$ cat src/rtl/mem_arbiter_if.sv
// mem_arbiter_if: bundles the fetch, data and memory-side signals of the
// two-requester memory arbiter.
//   slave  : arbiter side (takes requests and mem_rdata, drives the rest)
//   master : requester/memory side (drives requests and mem_rdata)
// Fetch group : if_req, if_addr, if_flush -> if_rdata, if_valid, pc_stall
// Data group  : dm_req, dm_we, dm_addr, dm_wdata -> dm_rdata, dm_valid, dm_stall
// Memory group: mem_en, mem_we, mem_addr, mem_wdata <- mem_rdata
// Status      : busy
interface mem_arbiter_if #(
    parameter int ADDR_W = 8,
    parameter int DATA_W = 8
);
    logic              if_req;
    logic [ADDR_W-1:0] if_addr;
    logic              if_flush;
    logic [DATA_W-1:0] if_rdata;
    logic              if_valid;
    logic              dm_req;
    logic              dm_we;
    logic [ADDR_W-1:0] dm_addr;
    logic [DATA_W-1:0] dm_wdata;
    logic [DATA_W-1:0] dm_rdata;
    logic              dm_valid;
    logic              mem_en;
    logic              mem_we;
    logic [ADDR_W-1:0] mem_addr;
    logic [DATA_W-1:0] mem_wdata;
    logic [DATA_W-1:0] mem_rdata;
    logic              pc_stall;
    logic              dm_stall;
    logic              busy;

    modport slave (
        input  if_req, if_addr, if_flush,
        input  dm_req, dm_we, dm_addr, dm_wdata,
        input  mem_rdata,
        output if_rdata, if_valid, dm_rdata, dm_valid,
        output mem_en, mem_we, mem_addr, mem_wdata,
        output pc_stall, dm_stall, busy
    );

    modport master (
        output if_req, if_addr, if_flush,
        output dm_req, dm_we, dm_addr, dm_wdata,
        output mem_rdata,
        input  if_rdata, if_valid, dm_rdata, dm_valid,
        input  mem_en, mem_we, mem_addr, mem_wdata,
        input  pc_stall, dm_stall, busy
    );
endinterface

$ cat src/rtl/mem_arbiter.sv
// mem_arbiter: shares one single-port memory between instruction fetch (IF)
// and data access (DM). Each access holds the memory for WAIT_CYCLES+1
// cycles; the owner then gets a one-cycle valid pulse with its read data.
// All state changes on the falling edge of clk.
// Ports:
//   clk  - clock (falling edge active)
//   rst  - synchronous active-high reset
//   bus  - mem_arbiter_if.slave: fetch/data request groups, memory side,
//          stall indications and busy
module mem_arbiter #(
    parameter int ADDR_W      = 8,
    parameter int DATA_W      = 8,
    parameter int WAIT_CYCLES = 1,
    parameter int DM_PRIORITY = 1
) (
    input  logic          clk,
    input  logic          rst,
    mem_arbiter_if.slave  bus
);
    typedef enum logic [1:0] {
        IDLE   = 2'd0,
        IF_ACC = 2'd1,
        DM_ACC = 2'd2
    } state_t;

    localparam logic [2:0] WAIT_INIT = 3'(WAIT_CYCLES);

    state_t            state_q, state_d;
    logic [2:0]        cnt_q, cnt_d;
    logic              drop_q, drop_d;
    logic [DATA_W-1:0] if_rdata_q, if_rdata_d;
    logic [DATA_W-1:0] dm_rdata_q, dm_rdata_d;
    logic              if_valid_q, if_valid_d;
    logic              dm_valid_q, dm_valid_d;
    logic              mem_en_q, mem_en_d;
    logic              mem_we_q, mem_we_d;
    logic [ADDR_W-1:0] mem_addr_q, mem_addr_d;
    logic [DATA_W-1:0] mem_wdata_q, mem_wdata_d;

    logic complete;
    logic arb_en;
    logic cand_if;
    logic cand_dm;
    logic grant_dm;
    logic grant_if;
    logic drop_eff;

    assign complete = (state_q != IDLE) && (cnt_q == 3'd0);
    assign arb_en   = (state_q == IDLE) || complete;
    // The requester being completed sits out the arbitration at its own
    // completion edge, so a busy pair alternates and a lone requester
    // sees one idle cycle (its valid cycle) between accesses.
    assign cand_if  = bus.if_req && !(complete && (state_q == IF_ACC));
    assign cand_dm  = bus.dm_req && !(complete && (state_q == DM_ACC));
    assign grant_dm = arb_en && cand_dm && ((DM_PRIORITY != 0) || !cand_if);
    assign grant_if = arb_en && cand_if && !grant_dm;
    // A flush sampled on the completion edge itself also drops the fetch.
    assign drop_eff = drop_q || bus.if_flush;

    always_comb begin
        state_d     = state_q;
        cnt_d       = cnt_q;
        drop_d      = drop_q;
        if_rdata_d  = if_rdata_q;
        dm_rdata_d  = dm_rdata_q;
        if_valid_d  = 1'b0;
        dm_valid_d  = 1'b0;
        mem_en_d    = mem_en_q;
        mem_we_d    = mem_we_q;
        mem_addr_d  = mem_addr_q;
        mem_wdata_d = mem_wdata_q;

        if ((state_q == IF_ACC) && bus.if_flush) begin
            drop_d = 1'b1;
        end

        if ((state_q != IDLE) && !complete) begin
            cnt_d = cnt_q - 3'd1;
        end

        if (complete) begin
            if (state_q == IF_ACC) begin
                if (!drop_eff) begin
                    if_rdata_d = bus.mem_rdata;
                    if_valid_d = 1'b1;
                end
            end else begin
                dm_valid_d = 1'b1;
                if (!mem_we_q) begin
                    dm_rdata_d = bus.mem_rdata;
                end
            end
        end

        if (grant_dm) begin
            state_d     = DM_ACC;
            cnt_d       = WAIT_INIT;
            mem_en_d    = 1'b1;
            mem_we_d    = bus.dm_we;
            mem_addr_d  = bus.dm_addr;
            mem_wdata_d = bus.dm_wdata;
        end else if (grant_if) begin
            state_d    = IF_ACC;
            cnt_d      = WAIT_INIT;
            mem_en_d   = 1'b1;
            mem_we_d   = 1'b0;
            mem_addr_d = bus.if_addr;
            drop_d     = bus.if_flush;
        end else if (complete) begin
            state_d  = IDLE;
            mem_en_d = 1'b0;
            mem_we_d = 1'b0;
        end
    end

    always_ff @(negedge clk) begin
        if (rst) begin
            state_q     <= IDLE;
            cnt_q       <= 3'd0;
            drop_q      <= 1'b0;
            if_rdata_q  <= '0;
            dm_rdata_q  <= '0;
            if_valid_q  <= 1'b0;
            dm_valid_q  <= 1'b0;
            mem_en_q    <= 1'b0;
            mem_we_q    <= 1'b0;
            mem_addr_q  <= '0;
            mem_wdata_q <= '0;
        end else begin
            state_q     <= state_d;
            cnt_q       <= cnt_d;
            drop_q      <= drop_d;
            if_rdata_q  <= if_rdata_d;
            dm_rdata_q  <= dm_rdata_d;
            if_valid_q  <= if_valid_d;
            dm_valid_q  <= dm_valid_d;
            mem_en_q    <= mem_en_d;
            mem_we_q    <= mem_we_d;
            mem_addr_q  <= mem_addr_d;
            mem_wdata_q <= mem_wdata_d;
        end
    end

    assign bus.if_rdata  = if_rdata_q;
    assign bus.if_valid  = if_valid_q;
    assign bus.dm_rdata  = dm_rdata_q;
    assign bus.dm_valid  = dm_valid_q;
    assign bus.mem_en    = mem_en_q;
    assign bus.mem_we    = mem_we_q;
    assign bus.mem_addr  = mem_addr_q;
    assign bus.mem_wdata = mem_wdata_q;
    assign bus.pc_stall  = bus.if_req & ~if_valid_q;
    assign bus.dm_stall  = bus.dm_req & ~dm_valid_q;
    assign bus.busy      = (state_q != IDLE);
endmodule

$ cat src/flat_wrapper.sv
// flat-port wrapper written by rule: the top's interface ports become plain ports
module mem_arbiter_flat 
#(
    parameter int ADDR_W      = 8,
    parameter int DATA_W      = 8,
    parameter int WAIT_CYCLES = 1,
    parameter int DM_PRIORITY = 1
)
  (clk, rst, bus_if_req, bus_if_addr, bus_if_flush, bus_dm_req, bus_dm_we, bus_dm_addr, bus_dm_wdata, bus_mem_rdata, bus_if_rdata, bus_if_valid, bus_dm_rdata, bus_dm_valid, bus_mem_en, bus_mem_we, bus_mem_addr, bus_mem_wdata, bus_pc_stall, bus_dm_stall, bus_busy);
  mem_arbiter_if #(.ADDR_W(ADDR_W), .DATA_W(DATA_W)) bus_i ();
  input  logic clk;
  input  logic rst;
  input wire logic [$bits(bus_i.if_req)-1:0] bus_if_req;
  input wire logic [$bits(bus_i.if_addr)-1:0] bus_if_addr;
  input wire logic [$bits(bus_i.if_flush)-1:0] bus_if_flush;
  input wire logic [$bits(bus_i.dm_req)-1:0] bus_dm_req;
  input wire logic [$bits(bus_i.dm_we)-1:0] bus_dm_we;
  input wire logic [$bits(bus_i.dm_addr)-1:0] bus_dm_addr;
  input wire logic [$bits(bus_i.dm_wdata)-1:0] bus_dm_wdata;
  input wire logic [$bits(bus_i.mem_rdata)-1:0] bus_mem_rdata;
  output wire logic [$bits(bus_i.if_rdata)-1:0] bus_if_rdata;
  output wire logic [$bits(bus_i.if_valid)-1:0] bus_if_valid;
  output wire logic [$bits(bus_i.dm_rdata)-1:0] bus_dm_rdata;
  output wire logic [$bits(bus_i.dm_valid)-1:0] bus_dm_valid;
  output wire logic [$bits(bus_i.mem_en)-1:0] bus_mem_en;
  output wire logic [$bits(bus_i.mem_we)-1:0] bus_mem_we;
  output wire logic [$bits(bus_i.mem_addr)-1:0] bus_mem_addr;
  output wire logic [$bits(bus_i.mem_wdata)-1:0] bus_mem_wdata;
  output wire logic [$bits(bus_i.pc_stall)-1:0] bus_pc_stall;
  output wire logic [$bits(bus_i.dm_stall)-1:0] bus_dm_stall;
  output wire logic [$bits(bus_i.busy)-1:0] bus_busy;
  assign bus_i.if_req = bus_if_req;
  assign bus_i.if_addr = bus_if_addr;
  assign bus_i.if_flush = bus_if_flush;
  assign bus_i.dm_req = bus_dm_req;
  assign bus_i.dm_we = bus_dm_we;
  assign bus_i.dm_addr = bus_dm_addr;
  assign bus_i.dm_wdata = bus_dm_wdata;
  assign bus_i.mem_rdata = bus_mem_rdata;
  assign bus_if_rdata = bus_i.if_rdata;
  assign bus_if_valid = bus_i.if_valid;
  assign bus_dm_rdata = bus_i.dm_rdata;
  assign bus_dm_valid = bus_i.dm_valid;
  assign bus_mem_en = bus_i.mem_en;
  assign bus_mem_we = bus_i.mem_we;
  assign bus_mem_addr = bus_i.mem_addr;
  assign bus_mem_wdata = bus_i.mem_wdata;
  assign bus_pc_stall = bus_i.pc_stall;
  assign bus_dm_stall = bus_i.dm_stall;
  assign bus_busy = bus_i.busy;
  mem_arbiter #(.ADDR_W(ADDR_W), .DATA_W(DATA_W), .WAIT_CYCLES(WAIT_CYCLES), .DM_PRIORITY(DM_PRIORITY)) u_core (.clk(clk), .rst(rst), .bus(bus_i));
endmodule
$ cat config.mk
export PLATFORM = ihp-sg13g2
export DESIGN_NAME = mem_arbiter_flat
export DESIGN_NICKNAME = d
export VERILOG_FILES = /design/src/rtl/mem_arbiter_if.sv /design/src/rtl/mem_arbiter.sv /design/src/flat_wrapper.sv
export SDC_FILE = /design/constraint.sdc
export NUM_CORES = 1
export LEC_CHECK = 0
export BUFFER_PORTS_ARGS = -buffer_cell sg13g2_buf_2
export CAP_MARGIN = 10
export CORE_MARGIN = 24
export CORE_UTILIZATION = 52
export CTS_BUF_LIST = sg13g2_buf_4 sg13g2_buf_8
export DETAILED_ROUTE_END_ITERATION = 10
export PLACE_DENSITY_LB_ADDON = 0.08
export SYNTH_ARGS = -nofsm -noshare
export SYNTH_HDL_FRONTEND = slang
export SYNTH_SLANG_ARGS = --single-unit
export TNS_END_PERCENT = 1
$ cat constraint.sdc
create_clock -name clk -period 1.65 [get_ports clk]
set_clock_uncertainty 0.2 [all_clocks]
set_input_delay 0.2475 -clock clk [delete_from_list [all_inputs] [get_ports clk]]
set_output_delay 0.2475 -clock clk [all_outputs]
set_load 0.05 [all_outputs]
==> impl_metrics.py, run 1 <==
metrics = {
    "run_status": {
        "status": "complete, but fails checks",
        "violations": "setup timing",
    },
    "setup_path": {
        "path_cells": "nor2_2 -> inv_2 -> buf_8",
        "cp.arrival_ns": 1.44,
        "reg2regPathDepth": 5,
        "crit_required_ns": 1.20,
        "cp_slowest_cell": "dfrbpq_2",
        "startpoint_type": "flip-flop",
        "slowest_delay_ns": 0.19,
        "critPathKind": "flip-flop to output pin",
        "endpoint_kind": "output pin",
        "critPathMaxFanout": 2,
    },
    "hold_path": {
        "whs_path_depth": 2,
        "hold_path.class": "flip-flop to flip-flop",
    },
    "global_route": {
        "grt_pass1_wl_um": 16100,
        "antenna_found_initial": 0,
        "grt.total_usage": 0.0837,
        "first_global_vias": 2256,
        "grt_max_degree": 9,
        "grt_overflow": 0,
    },
    "sta": {
        "drv_fanout": 0,
        "max_slew.worst_pin.slew_ns": 0.275,
        "hold_viol_final": 0,
        "finalSetupViolCount": 69,
        "rsz0062_at_grt": "true",
        "slew_violations": 0,
        "max_slew_margin": 0.890,
        "timing.final.ws_setup_ns": -0.234,
    },
    "pwr": {
        "peakVddDrop_uv": 9210,
        "p_per_area_nw_per_um2": 453,
        "power_leakage_nw": 106,
        "total_power_w": 0.00278,
    },
    "cells_and_area": {
        "layout-drive-gt1-share": 0.417,
        "n_antenna_cell": 0,
        "layout.nets": 449,
        "finalInstanceArea_sq_um": 6140,
        "synthToLayoutAreaGrowth_pct": 69.6,
    },
    "logic_synthesis": {
        "seq_area_frac_synth": 0.568,
        "synth.avg_cell_area_sq_um": 16.8,
        "synth_area_sq_um": 3620,
        "ys_types": 25,
        "synthCells": 216,
        "yosysWarnings": 1,
        "synth-seq-cells": 42,
    },
    "clock_network": {
        "cts_num_sinks": 42,
        "cts_htree_levels": 3,
        "holdBufCountCts": 0,
        "root_buffer": "buf_4",
        "cts_tree": "done",
        "clock_latency_ns": 0.24,
        "clkSlewWorstSetupHoldPaths_ns": 0.03,
        "numCtsBuffers": 9,
        "clock_path_buffers": 2,
    },
    "placement": {
        "io_buffers": 76,
        "place_congestion": 0.529,
        "placed_area_sq_um": 4940,
        "dp_hpwl_um": 6570,
    },
    "routing": {
        "via_per_inst": 5.68,
        "ant_nets": 0,
        "drt_iter0_markers": 201,
        "drc": 0,
        "vias": 2356,
        "drt-pass1-iter-count": 4,
        "routed_wirelength_um": 11600,
        "wl_per_cell_um": 28.0,
    },
    "floorplanning": {
        "coreArea_sq_um": 6590,
        "die_w_um": 131,
        "taps": 0,
        "ios": 77,
        "placementRows": 21,
        "start_util": 0.549,
        "die_h_um": 131,
        "die_area_sq_um": 17300,
    },
    "job": {
        "max-cap-violations": 0,
    },
}
-- cells by family (layout without fill, tap and decap cells) --
family,count (synthesis),count (layout),share of synthesized area
buf+inv,25,183,0.0616
compound gates,60,60,0.168
other cells,1,42,0.00200
flops,42,42,0.568
simple gates,88,88,0.200
-- cell type report --
class / instances / area (sq um)
timing repair buffer: 113 / 1790
clock buffer: 9 / 131
multi-input combinational: 148 / 1420
clock inverter: 48 / 261
tie: 42 / 305
inverter: 13 / 103
fill: 153 / 450
sequential: 42 / 2130
-- worst max-delay path, delay by kind of cell, from the launching register on --
kind | cells | cell delay [ns]
buf+inv | 2 | 0.13
flops | 1 | 0.19
simple gates | 1 | 0.07
-- cell usage in the layout (no fill, tap or decap) --
cell type  netlist  layout
o21ai_1          6       6
buf_2            0      41
nand3b_1         1       1
inv_1           13      58
or3_2            1       1
dfrbpq_1        42       4
buf_1            7      20
nand2_2          1       8
a21oi_2          3      12
buf_8            4      44
and2_1           1       1
nor2_2           2       4
nand2b_1         4       3
nand3_1          1       1
nor3_2           1       1
tiehi            1      42
nor2_1           7       5
or4_2            2       2
nand2b_2         0       1
a21oi_1         42      33
nor3_1           4       4
buf_16           0       4
nand2_1         61      54
inv_2            1       2
inv_16           0       1
a21o_1           1       1
dfrbpq_2         0      38
a221oi_1         8       8
nor4_2           1       1
buf_4            0      13
nand4_1          1       1
-- stage by stage --
| step | setup TNS [ns] | hold slack (ns) | std cells | utilization | setup slack (ns) |
|---|---|---|---|---|---|
| finish | -6.65 | 0.114 | 415 | 0.932 | -0.234 |
| global route | -8.52 | 0.131 | 415 | 0.932 | -0.297 |
| CTS | -6.14 | 0.106 | 415 | 0.917 | -0.245 |
| detailed placement | -10.62 | 0.0847 | 357 | 0.750 | -0.357 |
| global placement | -9.95 | 0.0806 | 357 | 0.750 | -0.327 |
| floorplan | -5.73 | 0.0965 | 257 | - | -0.201 |
-- cell usage after synthesis (all sizes together) --
master  instances  share of area
nor2            9          0.020
nand2          62           0.13
nand4           1         0.0030
tiehi           1         0.0020
nand2b          4          0.010
nand3b          1         0.0035
a221oi          8          0.032
or3             1         0.0040
o21ai           6          0.015
inv            14          0.022
buf            11          0.040
a21oi          45           0.12
a21o            1         0.0035
nor3            5          0.015
or4             2         0.0090
and2            1         0.0025
nor4            1         0.0060
nand3           1         0.0025
dfrbpq         42           0.57
-- path summary, 6_finish.rpt --
path                                   startpoint                              endpoint  slack (ns)
min reg2reg  u_core.bus.mem_wdata[3]$_SDFFE_NP0P_  u_core.bus.mem_wdata[3]$_SDFFE_NP0P_        0.11
max                u_core.state_q[1]$_SDFFE_NP0P_                              bus_busy       -0.23
max reg2reg          u_core.cnt_q[1]$_SDFFE_NP0P_   u_core.bus.dm_rdata[3]$_SDFFE_NP0P_        0.15
min          u_core.bus.mem_wdata[3]$_SDFFE_NP0P_  u_core.bus.mem_wdata[3]$_SDFFE_NP0P_        0.11
-- report_power, final --
group	internal (W)	switching, W
registers	0.00147	0.0000389
logic	0.000246	0.000279
clock network	0.000293	0.000448
-- per-layer routing --
metal   routed length (um)  global-route usage
Metal5                   2                   0
Metal3                4660               0.120
Metal2                5930               0.226
Metal4                1020             0.00211
-- registers in the layout, indices dropped and copies added (netlist names) --
signal                flops
u_core.bus.mem_we         1
u_core.state_q            2
u_core.bus.mem_en         1
u_core.drop_q             1
u_core.cnt_q              3
u_core.bus.mem_wdata      8
u_core.bus.dm_rdata       8
u_core.bus.if_valid       1
u_core.bus.mem_addr       8
u_core.bus.dm_valid       1
u_core.bus.if_rdata       8
-- repair_timing --
item,4_1_cts,5_1_grt
hold endpoints to repair,0,0
pin swaps,7,6
setup endpoints to repair,71,67
cloned,0,0
resized for setup,123,19
setup buffers,2,0
Power figures use the tool's default switching activity.
==> inputs of run 2 (changes only) <==
--- a/constraint.sdc
+++ b/constraint.sdc
@@ -3,3 +3,3 @@
 set_input_delay 0.2475 -clock clk [delete_from_list [all_inputs] [get_ports clk]]
 set_output_delay 0.2475 -clock clk [all_outputs]
-set_load 0.05 [all_outputs]
+set_load 0.01 [all_outputs]
==> impl_metrics.py, run 2 (synthesis results as in run 1) <==
metrics = {
    "run_status": {
        "status": "complete, but fails checks",
        "violations": "setup timing",
    },
    "routing": {
        "routed_wirelength_um": 9260,
        "ant_nets": 0,
        "wl_per_cell_um": 22.2,
        "via_per_inst": 5.00,
        "drt_iter0_markers": 139,
        "wl_metal4_um": 255,
        "drt-pass1-iter-count": 4,
        "metal2_length_um": 5100,
        "vias": 2089,
        "drc": 0,
        "dr_wl_metal3_um": 3910,
    },
    "pwr": {
        "peakVddDrop_uv": 16800,
        "p_per_area_nw_per_um2": 452,
        "p_seq_frac": 0.587,
        "cell_internal_pwr_w": 0.00194,
        "switching_share": 0.235,
        "p_clk_frac": 0.270,
        "power_switching_w": 0.000599,
        "combinationalPowerShare": 0.144,
        "power_leakage_nw": 107,
    },
    "sta": {
        "rsz0062_at_grt": "true",
        "max_slew.worst_pin.slew_ns": 0.288,
        "hold_viol_final": 0,
        "timing.final.ws_setup_ns": -0.214,
        "max_slew_margin": 0.885,
        "timing.hold.ws_ns": 0.0946,
        "finalSetupViolCount": 65,
        "slew_violations": 0,
        "drv_fanout": 0,
    },
    "setup_path": {
        "crit_required_ns": 1.20,
        "cp.arrival_ns": 1.42,
        "endpoint_kind": "output pin",
        "startpoint_type": "flip-flop",
        "critPathMaxFanout": 2,
        "rrSetupSlack_ns": 0.20,
        "critPathKind": "flip-flop to output pin",
    },
    "floorplanning": {
        "coreArea_sq_um": 6590,
        "die_h_um": 131,
        "die_w_um": 131,
        "ios": 77,
        "die_area_sq_um": 17300,
        "placementRows": 21,
        "start_util": 0.549,
        "taps": 0,
    },
    "global_route": {
        "grt_max_degree": 9,
        "grt_pass1_wl_um": 14300,
        "antenna_found_initial": 0,
        "first_global_vias": 2183,
        "grt.total_usage": 0.0740,
        "grt_overflow": 0,
    },
    "clock_network": {
        "cts_htree_levels": 3,
        "holdBufCountCts": 0,
        "clock_path_buffers": 2,
        "cts_num_sinks": 42,
        "clock_latency_ns": 0.23,
        "clkSlewWorstSetupHoldPaths_ns": 0.03,
        "numCtsBuffers": 9,
        "cts_tree": "done",
        "root_buffer": "buf_4",
    },
    "cells_and_area": {
        "final_common_cell": "buf_2",
        "fillers": 247,
        "layout.nets": 452,
        "stdcell_count": 418,
        "final_cell_mix": "buf_2, nand2_1, inv_1",
        "synthToLayoutAreaGrowth_pct": 55.3,
        "n_antenna_cell": 0,
        "layout-drive-gt1-share": 0.323,
    },
    "job": {
        "max-cap-violations": 0,
    },
    "placement": {
        "io_buffers": 76,
        "dp_hpwl_um": 6950,
        "place_ws_ns": -0.700,
        "placed_cells": 362,
        "place_congestion": 0.526,
    },
    "hold_path": {
        "hold_path.class": "flip-flop to flip-flop",
    },
}
-- run 2: metal layers --
metal,part of all wire,track usage
Metal2,0.55,0.191
Metal3,0.42,0.114
Metal4,0.028,0
Metal5,0,0
-- run 2: layout make-up --
type	count	area [sq um]	area share
Clock inverter	48	261	0.0465
Sequential cell	42	2080	0.369
Inverter	13	102	0.0181
Multi-Input combinational cell	148	1390	0.247
Tie cell	42	305	0.0542
Clock buffer	9	131	0.0232
Timing Repair Buffer	116	1360	0.242
-- run 2: worst max-delay path, stage by stage (launching register included) --
cell and delay (ns):
dfrbpq_1 0.18, nor2_2 0.07, inv_2 0.04, buf_8 0.07
-- run 2: worst paths after layout --
path,end,cells past startpoint,start
hold / removal,u_core.bus.mem_wdata[6]$_SDFFE_NP0P_,2,u_core.bus.mem_wdata[6]$_SDFFE_NP0P_
hold reg to reg,u_core.bus.mem_wdata[6]$_SDFFE_NP0P_,2,u_core.bus.mem_wdata[6]$_SDFFE_NP0P_
setup / recovery,bus_busy,3,u_core.state_q[0]$_SDFFE_NP0P_
setup reg to reg,u_core.bus.mem_addr[5]$_SDFFE_NP0P_,6,u_core.cnt_q[0]$_SDFFE_NP0P_
-- run 2: power groups by stage --
stage | registers (W) | clock network (W) | logic (W)
floorplan | 0.00150 | 0.000111 | 0.000146
global placement | 0.00149 | 0.000111 | 0.000292
detailed placement | 0.00149 | 0.000111 | 0.000302
CTS | 0.00148 | 0.000688 | 0.000327
global route | 0.00149 | 0.000789 | 0.000400
finish | 0.00149 | 0.000686 | 0.000365
-- run 2: per-stage QoR --
| step | TNS (ns) | instance area, sq um | power (W) | utilization |
|---|---|---|---|---|
| after floorplan | -4.88 | 3950 | 0.00176 | - |
| after CTS | -6.26 | 5390 | 0.00250 | 0.817 |
| after global placement | -10.05 | 4860 | 0.00189 | 0.737 |
| final | -5.88 | 5620 | 0.00254 | 0.853 |
| after detailed placement | -13.24 | 4870 | 0.00191 | 0.739 |
| after global routing | -8.12 | 5620 | 0.00268 | 0.853 |
-- run 2: what timing repair did --
item / CTS / global route
pin swaps: 12 / 6
resized for setup: 15 / 32
setup buffers: 1 / 0
setup endpoints to repair: 70 / 68
cloned: 0 / 0
==> inputs of run 3 (changes only) <==
- CAP_MARGIN: 10 -> 5
- CORE_UTILIZATION: 52 -> 25
- SLEW_MARGIN: not set -> 30
==> impl_metrics.py, run 3 (synthesis results as in run 1) <==
metrics = {
    "floorplanning": {
        "placementRows": 31,
        "taps": 0,
        "die_w_um": 168,
        "start_util": 0.258,
        "coreArea_sq_um": 14100,
        "ios": 77,
        "die_h_um": 168,
        "die_area_sq_um": 28300,
    },
    "setup_path": {
        "endpoint_kind": "output pin",
        "worst-path-buf-inv": 2,
        "reg2reg_from": "u_core.cnt_q[0]$_SDFFE_NP0P_",
        "worstSetupPathDepth": 3,
        "reg2regPathDepth": 6,
        "cp.arrival_ns": 1.42,
        "cp_top_family": "flip-flops",
        "path_cells": "nor2_2 -> inv_2 -> buf_2",
        "startpoint_type": "flip-flop",
        "startpoint": "u_core.state_q[0]$_SDFFE_NP0P_",
        "crit_required_ns": 1.20,
        "slowest_delay_ns": 0.19,
        "cp_slowest_cell": "dfrbpq_2",
        "critPathKind": "flip-flop to output pin",
        "critPathMaxFanout": 2,
    },
    "hold_path": {
        "hp-start": "u_core.bus.if_rdata[5]$_SDFFE_NP0P_",
        "hold_path.class": "flip-flop to flip-flop",
        "whs_path_depth": 2,
    },
    "global_route": {
        "grt_max_degree": 9,
        "grt_pass1_wl_um": 14200,
        "antenna_found_initial": 0,
        "grt_overflow": 0,
        "first_global_vias": 2129,
        "grt.total_usage": 0.0453,
    },
    "routing": {
        "drt_iter0_markers": 35,
        "drt-pass1-iter-count": 4,
        "via_per_inst": 4.59,
        "routed_wirelength_um": 9180,
        "vias": 1897,
        "wl_per_cell_um": 22.2,
        "ant_nets": 0,
        "drc": 0,
    },
    "clock_network": {
        "clock_path_buffers": 2,
        "holdBufCountCts": 0,
        "cts_tree": "done",
        "clock_latency_ns": 0.22,
        "root_buffer": "buf_4",
        "cts_num_sinks": 42,
        "numCtsBuffers": 9,
        "cts_htree_levels": 3,
        "clkSlewWorstSetupHoldPaths_ns": 0.03,
    },
    "sta": {
        "drv_fanout": 0,
        "timing.hold.ws_ns": 0.0859,
        "max_slew.worst_pin.slew_ns": 0.269,
        "max_slew_margin": 0.893,
        "finalSetupViolCount": 60,
        "hold_viol_final": 0,
        "timing.final.ws_setup_ns": -0.217,
        "setup_tns_ns": -5.28,
        "rsz0062_at_grt": "true",
        "slew_violations": 0,
    },
    "pwr": {
        "combinationalPowerShare": 0.146,
        "p_per_area_nw_per_um2": 444,
        "power_leakage_nw": 550,
        "power_switching_w": 0.000582,
        "switching_share": 0.229,
        "p_seq_frac": 0.589,
        "cell_internal_pwr_w": 0.00196,
        "peakVddDrop_uv": 6890,
        "p_clk_frac": 0.265,
    },
    "cells_and_area": {
        "final_cell_mix": "buf_2, inv_1, nand2_1",
        "synthToLayoutAreaGrowth_pct": 57.8,
        "final_common_cell": "buf_2",
        "layout.nets": 447,
        "n_antenna_cell": 0,
        "stdcell_count": 413,
        "seqCellArea_sq_um": 2090,
        "layout-drive-gt1-share": 0.363,
        "multi_input_area_sq_um": 1410,
        "fillers": 933,
    },
    "placement": {
        "dp_hpwl_um": 7130,
        "io_buffers": 76,
        "place_ws_ns": -0.381,
        "place_congestion": 0.513,
        "placed_cells": 356,
    },
    "job": {
        "max-cap-violations": 0,
    },
    "run_status": {
        "status": "complete, but fails checks",
        "violations": "setup timing",
    },
}
==> run 3: stage by stage <==
step | util | total power (W) | instance area [sq um]
after floorplan | - | 0.00176 | 3950
after global placement | 0.350 | 0.00192 | 4920
after detailed placement | 0.350 | 0.00192 | 4920
after CTS | 0.382 | 0.00250 | 5370
after global routing | 0.406 | 0.00269 | 5720
final | 0.406 | 0.00254 | 5720
==> run 3: layer usage <==
layer   vias to the layer above  global-route usage  routed length (um)
Metal2                      779               0.106                4870
Metal3                        4              0.0781                4300
Metal5                        -                   0                   6
Metal1                     1112                   -                   -
Metal4                        2                   0                   1
==> run 3: power groups by stage <==
stage / clock (W) / combinational, W / sequential, W
after detailed placement: 0.000111 / 0.000316 / 0.00149
after global placement: 0.000111 / 0.000317 / 0.00149
after CTS: 0.000692 / 0.000325 / 0.00149
final: 0.000672 / 0.000370 / 0.00150
after global routing: 0.000781 / 0.000409 / 0.00150
after floorplan: 0.000111 / 0.000146 / 0.00150
==> run 3: layout make-up <==
type | count | share of cell area
Multi-Input combinational cell | 148 | 0.247
Tie cell | 42 | 0.0533
Sequential cell | 42 | 0.365
Clock inverter | 48 | 0.0457
Timing Repair Buffer | 111 | 0.248
Clock buffer | 9 | 0.0229
Inverter | 13 | 0.0181
==> run 3: final timing paths <==
check                                                           end  slack, ns
worst max register to register  u_core.bus.mem_addr[6]$_SDFFE_NP0P_       0.25
worst min register to register  u_core.bus.if_rdata[5]$_SDFFE_NP0P_       0.09
worst max-delay path                                       bus_busy      -0.22
worst min-delay path            u_core.bus.if_rdata[5]$_SDFFE_NP0P_       0.09
==> run 3: repair_timing <==
action / CTS / global route
setup endpoints to repair: 71 / 71
hold endpoints to repair: 0 / 0
resized for setup: 12 / 44
setup buffers: 0 / 1
pin swaps: 6 / 12
==> run 3: worst reg2reg max path: stages (launching register included) <==
cell and delay, ns:
dfrbpq_1 0.23, nor3_2 0.21, nand2_2 0.14, a21oi_2 0.17
buf_2 0.15, a21oi_1 0.04, a221oi_1 0.13
